`src/rtl/wdt_pkg.sv`:
```
// Shared definitions for the watchdog controller: FSM states, register map and CTRL layout.
package wdt_pkg;

   typedef enum logic [1:0] {
      ST_IDLE  = 2'd0,
      ST_COUNT = 2'd1,
      ST_WARN  = 2'd2,
      ST_RESET = 2'd3
   } wdt_state_e;

   localparam logic [7:0] OFS_CTRL = 8'h00;
   localparam logic [7:0] OFS_LOAD = 8'h04;

   localparam int CTRL_EN     = 0;
   localparam int CTRL_IRQ_EN = 1;
   localparam int CTRL_RST_EN = 2;
   localparam int CTRL_PRESC  = 8;
   localparam int CTRL_TOF    = 31;
   localparam int PRESC_W     = 8;

endpackage

```
`src/rtl/wdt_ctrl_if.sv`:
```
// Register access bus of the watchdog: per-register access strobes, write data, read data.
interface wdt_ctrl_if;
   logic        ena00;
   logic        ena04;
   logic        pwrite;
   logic [31:0] pwdata;
   logic [31:0] dataout;

   modport master (output ena00, ena04, pwrite, pwdata, input dataout);
   modport slave  (input ena00, ena04, pwrite, pwdata, output dataout);
endinterface

```
`src/rtl/wdt_prescaler.sv`:
```
// Tick divider: one tick every presc+1 cycles while run is high. Built only with WDT_PRESCALER_EN.
`ifdef WDT_PRESCALER_EN
module wdt_prescaler import wdt_pkg::*; (
   input  logic               pclk,
   input  logic               rst,
   input  logic               run,
   input  logic               restart,
   input  logic [PRESC_W-1:0] presc,
   output logic               tick
);
   logic [PRESC_W-1:0] pcnt;

   // >= so that lowering PRESC mid-period ticks at once instead of wrapping
   assign tick = run & (pcnt >= presc);

   always_ff @(posedge pclk or posedge rst) begin
      if (rst)                         pcnt <= '0;
      else if (!run || restart || tick) pcnt <= '0;
      else                             pcnt <= pcnt + 1'b1;
   end
endmodule
`endif

```
`src/rtl/wdt_ctrl.sv`:
```
// Watchdog controller: CTRL/LOAD registers, IDLE/COUNT/WARN/RESET FSM, irq and reset-request outputs.
// Optional prescaler field CTRL[15:8] is present only when WDT_PRESCALER_EN is defined.
module wdt_ctrl import wdt_pkg::*; #(
   parameter int CNT_W   = 32,
   parameter int RST_CYC = 16
) (
   input  logic       pclk,
   input  logic       rst,
   wdt_ctrl_if.slave  bus,
   output logic       wdt_irq,
   output logic       wdt_rst
);
   localparam int              RC_W    = (RST_CYC > 1) ? $clog2(RST_CYC) : 1;
   localparam logic [RC_W-1:0] RC_LAST = RC_W'(RST_CYC - 1);

   wdt_state_e       state, state_n;
   logic             en, en_n, irq_en, irq_en_n, rst_en, rst_en_n, tof, tof_n;
   logic [CNT_W-1:0] load, load_n, cnt, cnt_n;
   logic [RC_W-1:0]  rc, rc_n;
   logic             running, wr_ctrl, kick, tick;

   assign running = (state == ST_COUNT) || (state == ST_WARN);
   assign wr_ctrl = bus.ena00 & bus.pwrite & (state != ST_RESET);
   assign kick    = bus.ena04 & bus.pwrite & (state != ST_RESET);

`ifdef WDT_PRESCALER_EN
   logic [PRESC_W-1:0] presc, presc_n;

   wdt_prescaler u_presc (
      .pclk    (pclk),
      .rst     (rst),
      .run     (running),
      .restart (kick),
      .presc   (presc),
      .tick    (tick)
   );

   always_comb begin
      presc_n = presc;
      if (wr_ctrl) presc_n = bus.pwdata[CTRL_PRESC +: PRESC_W];
   end

   always_ff @(posedge pclk or posedge rst) begin
      if (rst) presc <= '0;
      else     presc <= presc_n;
   end
`else
   assign tick = running;
`endif

   always_ff @(posedge pclk or posedge rst) begin
      if (rst) begin
         state   <= ST_IDLE;
         en      <= 1'b0;
         irq_en  <= 1'b0;
         rst_en  <= 1'b0;
         tof     <= 1'b0;
         load    <= '1;
         cnt     <= '1;
         rc      <= '0;
         wdt_irq <= 1'b0;
         wdt_rst <= 1'b0;
      end else begin
         state   <= state_n;
         en      <= en_n;
         irq_en  <= irq_en_n;
         rst_en  <= rst_en_n;
         tof     <= tof_n;
         load    <= load_n;
         cnt     <= cnt_n;
         rc      <= rc_n;
         // outputs come straight from flops, fed by next-state values
         wdt_irq <= tof_n & irq_en_n;
         wdt_rst <= (state_n == ST_RESET);
      end
   end

   always_comb begin
      state_n  = state;
      en_n     = en;
      irq_en_n = irq_en;
      rst_en_n = rst_en;
      tof_n    = tof;
      load_n   = load;
      cnt_n    = cnt;
      rc_n     = rc;

      if (wr_ctrl) begin
         en_n     = bus.pwdata[CTRL_EN];
         irq_en_n = bus.pwdata[CTRL_IRQ_EN];
         rst_en_n = bus.pwdata[CTRL_RST_EN];
      end
      if (kick) load_n = bus.pwdata[CNT_W-1:0];

      case (state)
         ST_IDLE: begin
            cnt_n = load_n;
            rc_n  = '0;
            if (en) state_n = ST_COUNT;
         end
         ST_COUNT, ST_WARN: begin
            // disable beats kick, kick beats an expiring tick
            if (wr_ctrl && !bus.pwdata[CTRL_EN]) begin
               state_n = ST_IDLE;
               tof_n   = 1'b0;
               cnt_n   = load;
            end else if (kick) begin
               state_n = ST_COUNT;
               tof_n   = 1'b0;
               cnt_n   = load_n;
            end else if (tick) begin
               if (cnt == '0) begin
                  cnt_n = load;
                  if (state == ST_COUNT) begin
                     state_n = ST_WARN;
                     tof_n   = 1'b1;
                  end else if (rst_en) begin
                     state_n = ST_RESET;
                     rc_n    = '0;
                  end else begin
                     state_n = ST_COUNT;
                  end
               end else begin
                  cnt_n = cnt - 1'b1;
               end
            end
         end
         ST_RESET: begin
            if (rc == RC_LAST) begin
               state_n = ST_IDLE;
               en_n    = 1'b0;
            end else begin
               rc_n = rc + 1'b1;
            end
         end
         default: state_n = ST_IDLE;
      endcase
   end

   always_comb begin
      bus.dataout = '0;
      if (bus.ena00) begin
         bus.dataout[CTRL_EN]     = en;
         bus.dataout[CTRL_IRQ_EN] = irq_en;
         bus.dataout[CTRL_RST_EN] = rst_en;
         bus.dataout[CTRL_TOF]    = tof;
`ifdef WDT_PRESCALER_EN
         bus.dataout[CTRL_PRESC +: PRESC_W] = presc;
`endif
      end else if (bus.ena04) begin
         bus.dataout[CNT_W-1:0] = cnt;
      end
   end

endmodule
```
`src/flat_wrapper.sv`:
```
// flat-port wrapper written by rule: the top's interface ports become plain ports
module wdt_ctrl_flat import wdt_pkg::*;
#(
   parameter int CNT_W   = 32,
   parameter int RST_CYC = 16
)
  (pclk, rst, wdt_irq, wdt_rst, bus_ena00, bus_ena04, bus_pwrite, bus_pwdata, bus_dataout);
  wdt_ctrl_if bus_i ();
  input  logic pclk;
  input  logic rst;
  output logic wdt_irq;
  output logic wdt_rst;
  input wire logic [$bits(bus_i.ena00)-1:0] bus_ena00;
  input wire logic [$bits(bus_i.ena04)-1:0] bus_ena04;
  input wire logic [$bits(bus_i.pwrite)-1:0] bus_pwrite;
  input wire logic [$bits(bus_i.pwdata)-1:0] bus_pwdata;
  output wire logic [$bits(bus_i.dataout)-1:0] bus_dataout;
  assign bus_i.ena00 = bus_ena00;
  assign bus_i.ena04 = bus_ena04;
  assign bus_i.pwrite = bus_pwrite;
  assign bus_i.pwdata = bus_pwdata;
  assign bus_dataout = bus_i.dataout;
  wdt_ctrl #(.CNT_W(CNT_W), .RST_CYC(RST_CYC)) u_core (.pclk(pclk), .rst(rst), .bus(bus_i), .wdt_irq(wdt_irq), .wdt_rst(wdt_rst));
endmodule
```
`config.mk`:
```
export PLATFORM = asap7
export DESIGN_NAME = wdt_ctrl_flat
export DESIGN_NICKNAME = d
export VERILOG_FILES = /design/src/rtl/wdt_pkg.sv /design/src/rtl/wdt_ctrl_if.sv /design/src/rtl/wdt_prescaler.sv /design/src/rtl/wdt_ctrl.sv /design/src/flat_wrapper.sv
export SDC_FILE = /design/constraint.sdc
export NUM_CORES = 1
export LEC_CHECK = 0
export BUFFER_PORTS_ARGS = -buffer_cell BUFx2_ASAP7_75t_R
export CAP_MARGIN = 20
export CELL_PAD_IN_SITES_DETAIL_PLACEMENT = 0
export CELL_PAD_IN_SITES_GLOBAL_PLACEMENT = 1
export CORE_ASPECT_RATIO = 0.7
export CORE_MARGIN = 1
export CORE_UTILIZATION = 52
export CORNER = TC
export DETAILED_ROUTE_END_ITERATION = 6
export PLACE_DENSITY = 0.89
export SYNTH_ARGS = -nofsm -noshare
export SYNTH_HDL_FRONTEND = slang
export SYNTH_SLANG_ARGS = --single-unit
```
`constraint.sdc`:
```
# times in ps, capacitances in fF
create_clock -name pclk -period 1240 [get_ports pclk]
set_input_delay 62 -clock pclk [delete_from_list [all_inputs] [get_ports pclk]]
set_output_delay 62 -clock pclk [all_outputs]
set_load 5 [all_outputs]
```
==> implementation parameters, run 1 <==
Parameter                              Value

Pwr
  Sequential cell fraction of total power    0.374
  Switching power total    0.1427 mW
  Peak supply drop    1.161 mV
  Total Power Consumption    0.3243 mW
  Clock Power Share    0.162
  Power density normalized to cell area    3549 nW/um^2
  Sw Share    0.4400
  Internal power    0.1815 mW
  Fraction of power consumed by combinational cells    0.463
  P_leak    61.23 nW

Setup path
  Length in cells of the worst reg-to-reg path    6
  CP Launch Point    u_core.state[0]
  Launch instance of the worst register-to-register path    u_core.state[0]
  CP Data Arrival Time    593 ps
  R2r setup slk    693 ps
  Largest fanout of any net on the critical path    26
  Critical path start-end classification    reg -> reg
  Setup crit end kind    register
  Capture point of the worst path    u_core.cnt[12]
  Startpoint type of the worst setup path    register
  R2r endpoint    u_core.cnt[12]
  Worst path required time    1285 ps

STA
  Final Max Slew Viols    0
  Setup repair after global routing missed its margin    false
  Final setup skew    4.438 ps
  Rel. slew slack    0.2762
  Clock period minus final worst setup slack    547.2 ps
  Worst path setup slack after routing    692.8 ps
  Highest achievable clock rate    1827 MHz
  Fin Setup TNS    0 ps
  Ratio of final minimum period to clock period    0.4413
  Final Hold Fails    0
  Count of endpoints failing setup in the final report    0
  Hold WS    17.51 ps
  Slew @ Worst Pin    231.6 ps

Synth
  Ranking of synthesized cells by area    DFFASRHQNx1_ASAP7_75t_R, AO21x1_ASAP7_75t_R, NAND2x1_ASAP7_75t_R, AND3x1_ASAP7_75t_R, NOR2x1_ASAP7_75t_R
  Post-synthesis instance total    608
  Predominant post-synthesis flop cell    DFFASRHQNx1_ASAP7_75t_R
  Fraction of post-synthesis cell area in the top cell type by area    0.3490
  Synth unique cells    39
  Asr flop ratio synth    1.000
  Yosys warning total    1
  Average cell area after synthesis    0.1358 sq um
  Mapped Area    82.55 sq um
  Cell accounting for the most synthesized area    DFFASRHQNx1_ASAP7_75t_R
  Part of the Yosys area used for sequential elements    0.3490
  Flop and latch count out of synthesis    76

CTS
  H-tree depth reported by CTS    3
  Root Buffer    BUFx4_ASAP7_75t_R
  Worst-skew pair later-pin latency    66 ps
  Resized Gates After CTS    0
  CTS Hold Buffers Added    0
  TritonCTS clock tree    built
  Post-CTS setup-driven buffer insertion count    0
  Maximum buffer depth of the clock tree    2
  Count of clock tree sinks    76
  Clock transition at the registers of the reported paths    25 ps
  Number of CTS-inserted buffers    9

Floorplan
  Die H    12.54 um
  Number of ports placed on the die boundary    71
  Initial core utilization    0.5360
  Die area    213.9 sq um
  Chip Width    17.06 um
  Cell row count    38
  Core Area    154.0 sq um

Finish
  Area of all sequential standard cells    28.81 sq um
  Final #Nets    757
  Number of fill cells in the layout    822
  Area growth, synth to finish    10.67%
  Count of antenna diodes in the layout    0
  Multi-input gate area    47.79 sq um
  Fraction of final layout cells with drive strength greater than 1    0.2648
  Final Core Density    0.5931

Flow run
  MaxCap Viol Count    0

Placed design
  Detailed-placement wirelength estimate    1487 um
  GP Congestion    0.6082
  Worst setup slack after placement    703.3 ps
  Number of buffer cells added on primary ports    70

Drt
  DRT iter0 DRCs    167
  Vias    6800
  Number of antenna-violating nets in the routed design    0
  Number of iterations in the first detailed-routing pass    4
  WL per Instance    2.657 um
  Total DRC errors in the routed layout    0
  Vias/cell    8.489
  Total Routed Length    2128 um

GRT
  GR Util All Layers    0.1202
  GR Layer Usage M3    0.2264
  Busiest layer in global routing    M2
  Global-route M4 utilization    0.03292
  Maximum number of pins on one net before global-route repair    47
  Wire length of the first global-routing pass    3257 um
  GRT M2 Usage    0.3094
  Via count of the first global-routing pass    5893
  Total gr overflow    0

Hold path
  Worst min-delay path category    in -> reg
  Critical hold path startpoint    bus_pwdata[16]
  Worst Hold Depth    2

Status
  Outcome    finished clean
==> final cells by class <==
cell class                      count  share of cell area
Inverter                           44             0.02139
Clock buffer                       14             0.01883
Sequential cell                    76              0.3154
Timing Repair Buffer               73             0.05873
Multi-Input combinational cell    440              0.5231
Tie cell                           76             0.03639
Clock inverter                      2            0.001915
Tap cell                           76             0.02426
==> synth_stat cells, types with 7 or more instances <==
cell type / instances
AND2x2_ASAP7_75t_R: 20
AND3x1_ASAP7_75t_R: 40
AND4x1_ASAP7_75t_R: 17
AND5x1_ASAP7_75t_R: 8
AO21x1_ASAP7_75t_R: 74
AO221x1_ASAP7_75t_R: 11
AOI211x1_ASAP7_75t_R: 13
AOI21x1_ASAP7_75t_R: 20
AOI22x1_ASAP7_75t_R: 9
BUFx2_ASAP7_75t_R: 33
BUFx3_ASAP7_75t_R: 10
DFFASRHQNx1_ASAP7_75t_R: 76
INVx1_ASAP7_75t_R: 44
NAND2x1_ASAP7_75t_R: 41
NOR2x1_ASAP7_75t_R: 38
OA211x2_ASAP7_75t_R: 15
OA21x2_ASAP7_75t_R: 27
OAI21x1_ASAP7_75t_R: 24
OAI22x1_ASAP7_75t_R: 9
OR3x1_ASAP7_75t_R: 16
XNOR2x2_ASAP7_75t_R: 10
XOR2x2_ASAP7_75t_R: 7
==> metrics by stage <==
step	std cells	cell area (sq um)
after CTS	801	91.36
after global placement	785	89.46
final	801	91.36
after floorplan	683	85.83
after global routing	801	91.36
after detailed placement	785	89.46
==> worst max-delay path, stage by stage, from the launching register on <==
cell and delay (ps):
DFFASRHQNx1_ASAP7_75t_R 120, OR2x2_ASAP7_75t_R 74, NAND2x1_ASAP7_75t_R 94, NAND2x1_ASAP7_75t_R 124, OR3x1_ASAP7_75t_R 56, OA211x2_ASAP7_75t_R 40
AOI21x1_ASAP7_75t_R 14
==> registers in the layout (all words and copies together) (netlist names) <==
register,flops
u_core.en,1
u_core.cnt,32
u_core.state,2
u_core.wdt_irq,1
u_core.irq_en,1
u_core.tof,1
u_core.load,32
u_core.rc,4
u_core.wdt_rst,1
u_core.rst_en,1
==> metal layers <==
metal / wire (um) / share of wire
M7: 0 / 0
M6: 0 / 0
M5: 44 / 0.021
M4: 297 / 0.14
M3: 999 / 0.47
M2: 786 / 0.37
==> cell usage in the layout (no fill, tap or decap), drive strengths merged <==
master	n
NOR2	38
DFFASRHQN	76
XNOR2	10
AOI211	13
AOI21	20
OA21	27
XOR2	7
OA22	1
OR4	4
INV	46
AND4	19
OA33	5
AO221	11
AO22	1
OAI21	24
OA211	15
NAND3	3
AOI22	9
AND3	40
BUF	87
AO21	75
AO32	5
OR3	16
AOI221	5
TIEHI	76
NAND2	42
OR2	5
OA222	2
OAI22	9
AND5	12
AND2	22
==> cells by family after synthesis <==
logic type / synth area share
xor+xnor: 0.03303
buf+inv: 0.07153
simple gates: 0.2349
flops: 0.3490
compound gates: 0.3110
other cells: 0.0005298
==> worst min-delay path by stage <==
stage	end	slack, ps
2_1_floorplan	u_core.rc[3]	54
3_3_place_gp	u_core.rc[3]	57
3_5_place_dp	u_core.rc[3]	59
5_1_grt	u_core.load[19]	14
6_report	u_core.load[16]	18
4_1_cts	u_core.load[19]	17
==> power by group through the flow <==
stage	sequential, mW	combinational [mW]	clock [mW]
6_report	0.121	0.150	0.0526
5_1_grt	0.123	0.156	0.0548
4_1_cts	0.121	0.149	0.0527
3_5_place_dp	0.122	0.148	0
3_3_place_gp	0.122	0.146	0
2_1_floorplan	0.109	0.142	0
No activity file was read; power rests on OpenSTA's default activity.
==> inputs of run 2 (changes only) <==
Settings changed: CORE_UTILIZATION 52 to 43, PLACE_DENSITY 0.89 to 0.79.
Clock period 1240 ps to 470 ps, I/O delays scaled along.
==> implementation parameters, run 2 (synthesis results as in run 1) <==
Parameter                              Value

GRT
  GR Util All Layers    0.1095
  Wire length of the first global-routing pass    3446 um
  Via count of the first global-routing pass    6311
  Total gr overflow    0
  Maximum number of pins on one net before global-route repair    44

Drt
  Total DRC errors in the routed layout    0
  Number of antenna-violating nets in the routed design    0
  WL per Instance    2.582 um
  Number of iterations in the first detailed-routing pass    4
  Vias/cell    8.075
  DRT iter0 DRCs    217
  Vias    7066
  Total Routed Length    2259 um

Floorplan
  Die area    252.3 sq um
  Core Area    187.4 sq um
  Initial core utilization    0.4406
  Number of ports placed on the die boundary    71
  Die H    13.59 um
  Chip Width    18.56 um
  Cell row count    42

Setup path
  Largest fanout of any net on the critical path    17
  Setup crit end kind    register
  Length in cells of the worst reg-to-reg path    8
  Delay of the slowest cell on the worst path    80 ps
  Highest-delay cell along the critical path    DFFASRHQNx1_ASAP7_75t_R
  Worst path required time    518 ps
  CP cell instances    BUFx3 -> OR2x2 -> NAND2x1 -> BUFx3 -> AO21x1 -> AO221x1 -> OR2x2 -> OA222x2
  Critical path start-end classification    reg -> reg
  Startpoint type of the worst setup path    register
  CP Data Arrival Time    431 ps

STA
  Final setup skew    4.971 ps
  Rel. slew slack    0.4051
  Final Max Slew Viols    0
  Slew @ Worst Pin    190.4 ps
  Setup repair after global routing missed its margin    false
  Count of endpoints failing setup in the final report    0
  Fin Setup TNS    0 ps
  Clock period minus final worst setup slack    382.7 ps
  Highest achievable clock rate    2613 MHz
  Worst path setup slack after routing    87.27 ps
  Ratio of final minimum period to clock period    0.8143
  Hold WS    3.337 ps
  Final Hold Fails    0

Finish
  Commonest non-fill, non-tap cells in the layout    BUFx2_ASAP7_75t_R, DFFASRHQNx1_ASAP7_75t_R, TIEHIx1_ASAP7_75t_R, AO21x1_ASAP7_75t_R, INVx1_ASAP7_75t_R
  Area growth, synth to finish    17.15%
  Final Core Density    0.5161
  Most common library cell in the layout ignoring fill and taps    BUFx2_ASAP7_75t_R
  Count of antenna diodes in the layout    0
  Largest registers    u_core.cnt (32), u_core.load (32), u_core.rc (4)
  Fraction of final layout cells with drive strength greater than 1    0.3262
  Final non-filler cell area    96.71 sq um
  Final #Nets    824

Placed design
  Detailed-placement wirelength estimate    1595 um
  GP Congestion    0.5870
  Number of buffer cells added on primary ports    70
  Cell area after placement    91.36 sq um
  Worst setup slack after placement    95.95 ps

Pwr
  Sequential cell fraction of total power    0.368
  Clock Power Share    0.144
  Power density normalized to cell area    8838 nW/um^2
  Sw Share    0.4496
  Switching power total    0.3843 mW
  Internal power    0.4704 mW
  P_leak    67.44 nW
  Peak supply drop    4.804 mV
  Fraction of power consumed by combinational cells    0.488

CTS
  Worst-skew pair later-pin latency    66 ps
  Clock transition at the registers of the reported paths    25 ps
  Maximum buffer depth of the clock tree    2
  TritonCTS clock tree    built
  Root Buffer    BUFx4_ASAP7_75t_R
  Count of clock tree sinks    76
  H-tree depth reported by CTS    3
  Number of CTS-inserted buffers    9

Hold path
  Worst min-delay path category    in -> reg
  Worst Hold Depth    4

Status
  Outcome    finished clean

Flow run
  MaxCap Viol Count    0
-- run 2: critical path, delay by kind of cell, from the launching register on --
kind                   cells  cell delay, ps
AND/OR/NAND/NOR            3             108
AO/OA/AOI/OAI              3              91
flip-flops                 1              80
buffers and inverters      2              79
-- run 2: final cells by class --
cell class / count / area (sq um)
fillers: 1028 / 90.67
multi-input cells: 440 / 47.79
flip-flops and latches: 76 / 28.81
repair buffers: 140 / 10.82
tie cells: 76 / 3.324
well taps: 84 / 2.449
inverters: 44 / 1.954
clock buffers: 10 / 1.123
clock inverters: 5 / 0.4374
-- run 2: per-layer routing --
metal	GRT usage	vias to the layer above	wire [um]
M5	0.01948	5	43
M2	0.2767	3960	882
M6	0	0	2
M7	0	-	0
M1	-	2490	-
M4	0.03251	51	285
M3	0.2065	560	1045
-- run 2: path summary, 6_finish.rpt --
path                              endpoint  slack, ps             from
max in group asynchronous   u_core.cnt[14]        305              rst
max                          u_core.cnt[8]         87  u_core.state[0]
min                        u_core.load[12]          3   bus_pwdata[12]
max reg2reg                  u_core.cnt[8]         87  u_core.state[0]
min in group asynchronous     u_core.rc[1]         16              rst
min reg2reg                   u_core.rc[3]         57     u_core.rc[3]
-- run 2: stage by stage --
step | total power [mW] | instances
5_1_grt | 0.8827 | 875
2_1_floorplan | 0.6613 | 683
4_1_cts | 0.8503 | 870
6_report | 0.8548 | 875
3_3_place_gp | 0.7184 | 808
3_5_place_dp | 0.7226 | 808
-- run 2: power by group through the flow --
stage          registers, mW  clock network [mW]  logic (mW)
3_3_place_gp           0.316                   0       0.402
2_1_floorplan          0.287                   0       0.374
4_1_cts                0.312               0.124       0.414
5_1_grt                0.318               0.131       0.433
3_5_place_dp           0.317                   0       0.406
6_report               0.314               0.123       0.417
-- run 2: timing repair --
item | CTS | global route
setup buffers | 0 | 0
endpoints found under the setup margin | 0 | 0
hold buffers | 47 | 5
hold endpoints to repair | 42 | 5
gates resized for setup | 0 | 0
==> inputs of run 3 (changes only) <==
Clock period 470 ps to 350 ps, I/O delays scaled along.
==> implementation parameters, run 3 (synthesis results as in run 1) <==
Parameter                              Value

CTS
  CTS Hold Buffers Added    53
  TritonCTS clock tree    built
  Resized Gates After CTS    0
  Root Buffer    BUFx4_ASAP7_75t_R
  Worst-skew pair later-pin latency    65 ps
  Clock transition at the registers of the reported paths    25 ps
  H-tree depth reported by CTS    3
  Post-CTS setup-driven buffer insertion count    0
  Number of CTS-inserted buffers    9
  Maximum buffer depth of the clock tree    2
  Count of clock tree sinks    76

GRT
  Total gr overflow    0
  GR Util All Layers    0.1117
  Wire length of the first global-routing pass    3476 um
  Via count of the first global-routing pass    6444
  Maximum number of pins on one net before global-route repair    77

Pwr
  Clock Power Share    0.143
  P_leak    74.74 nW
  Power density normalized to cell area    12230 nW/um^2
  Switching power total    0.5274 mW
  Fraction of power consumed by combinational cells    0.568
  Sw Share    0.4253
  Sequential cell fraction of total power    0.290
  Peak supply drop    6.498 mV
  Internal power    0.7126 mW
  Total Power Consumption    1.240 mW

Hold path
  Worst min-delay path category    in -> reg

Floorplan
  Initial core utilization    0.4406
  Die area    252.3 sq um
  Core Area    187.4 sq um
  Chip Width    18.56 um
  Number of ports placed on the die boundary    71
  Cell row count    42
  Die H    13.59 um

Setup path
  Critical path start-end classification    reg -> reg
  Largest fanout of any net on the critical path    8
  CP Data Arrival Time    402 ps
  Startpoint type of the worst setup path    register
  Setup crit end kind    register
  R2r setup slk    6 ps
  Worst path required time    408 ps

Drt
  Total DRC errors in the routed layout    0
  Vias    7208
  Number of iterations in the first detailed-routing pass    4
  Number of antenna-violating nets in the routed design    0
  WL per Instance    2.464 um
  DRT iter0 DRCs    189
  Vias/cell    7.792
  Total Routed Length    2279 um

Finish
  Number of fill cells in the layout    1029
  Most common library cell in the layout ignoring fill and taps    BUFx2_ASAP7_75t_R
  Count of antenna diodes in the layout    0
  Final #Nets    873
  Final non-filler cell area    101.4 sq um
  Commonest non-fill, non-tap cells in the layout    BUFx2_ASAP7_75t_R, DFFASRHQNx1_ASAP7_75t_R, TIEHIx1_ASAP7_75t_R, AO21x1_ASAP7_75t_R, BUFx3_ASAP7_75t_R
  Fraction of final layout cells with drive strength greater than 1    0.3662
  Largest registers    u_core.cnt (32), u_core.load (32), u_core.rc (4)
  Area growth, synth to finish    22.84%

Placed design
  Number of buffer cells added on primary ports    70
  Worst setup slack after placement    17.13 ps
  GP Congestion    0.6028
  Cell area after placement    95.70 sq um
  Detailed-placement wirelength estimate    1699 um

STA
  Worst path setup slack after routing    5.864 ps
  Fin Setup TNS    0 ps
  Clock period minus final worst setup slack    344.1 ps
  Setup repair after global routing missed its margin    false
  Slew @ Worst Pin    214.8 ps
  Rel. slew slack    0.3286
  Ratio of final minimum period to clock period    0.9832
  Highest achievable clock rate    2906 MHz
  Final Hold Fails    0
  Count of endpoints failing setup in the final report    0
  Final setup skew    4.004 ps
  Hold WS    5.261 ps
  Final Max Slew Viols    0

Status
  Outcome    finished clean

Flow run
  MaxCap Viol Count    0
run 3: cell count changes in the layout (fill, tap and decap cells not counted):
cell                change
INVx3_ASAP7_75t_R       +1
BUFx8_ASAP7_75t_R       +2
BUFx2_ASAP7_75t_R       +3
BUFx10_ASAP7_75t_R      +1
BUFx6f_ASAP7_75t_R      +2
INVx4_ASAP7_75t_R       -1
INVx5_ASAP7_75t_R       -2
BUFx3_ASAP7_75t_R      +44
run 3: critical path, stage by stage, from the launching register on:
cell	delay, ps
DFFASRHQNx1_ASAP7_75t_R	76
AND4x1_ASAP7_75t_R	55
AND4x1_ASAP7_75t_R	59
AND3x1_ASAP7_75t_R	66
AO21x1_ASAP7_75t_R	31
OA211x2_ASAP7_75t_R	30
NOR2x1_ASAP7_75t_R	16
run 3: power by group through the flow:
stage                     clock network [mW]  registers [mW]  logic, mW
after floorplan                            0           0.385      0.502
after detailed placement                   0           0.366      0.687
after global placement                     0           0.364      0.684
after global routing                   0.187           0.363      0.732
after CTS                              0.179           0.359      0.699
final                                  0.177           0.359      0.704
run 3: path summary, 6_finish.rpt:
check | from | endpoint | cells after the start
max in group asynchronous | rst | u_core.load[11] | 4
max | u_core.cnt[7] | u_core.wdt_rst | 6
min reg2reg | u_core.rc[3] | u_core.rc[3] | 1
min | bus_pwdata[11] | u_core.cnt[11] | 4
max reg2reg | u_core.cnt[7] | u_core.wdt_rst | 6
min in group asynchronous | rst | u_core.rc[0] | 4
run 3: layout make-up:
type / instances / area, sq um / area share
clock buffer: 13 / 1.545 / 0.01524
clock inverter: 3 / 0.2187 / 0.002157
inverter: 44 / 1.954 / 0.01927
multi-input combinational: 440 / 47.79 / 0.4713
sequential: 76 / 28.81 / 0.2841
tap: 84 / 2.449 / 0.02416
tie: 76 / 3.324 / 0.03278
timing repair buffer: 189 / 15.31 / 0.1510
run 3: per-layer routing:
| metal | wire length [um] | track usage | up-vias |
|---|---|---|---|
| M1 | - | - | 2589 |
| M2 | 849 | 0.2779 | 3958 |
| M3 | 1045 | 0.2094 | 605 |
| M4 | 335 | 0.03811 | 54 |
| M5 | 45 | 0.02131 | 2 |
| M6 | 3 | 0 | 0 |
| M7 | 0 | 0 | - |
run 3: through the flow:
| stage | instances | utilization |
|---|---|---|
| 3_3_place_gp | 855 | 0.5107 |
| 2_1_floorplan | 683 | - |
| 6_report | 925 | 0.5412 |
| 3_5_place_dp | 855 | 0.5107 |
| 4_1_cts | 924 | 0.5408 |
| 5_1_grt | 925 | 0.5412 |
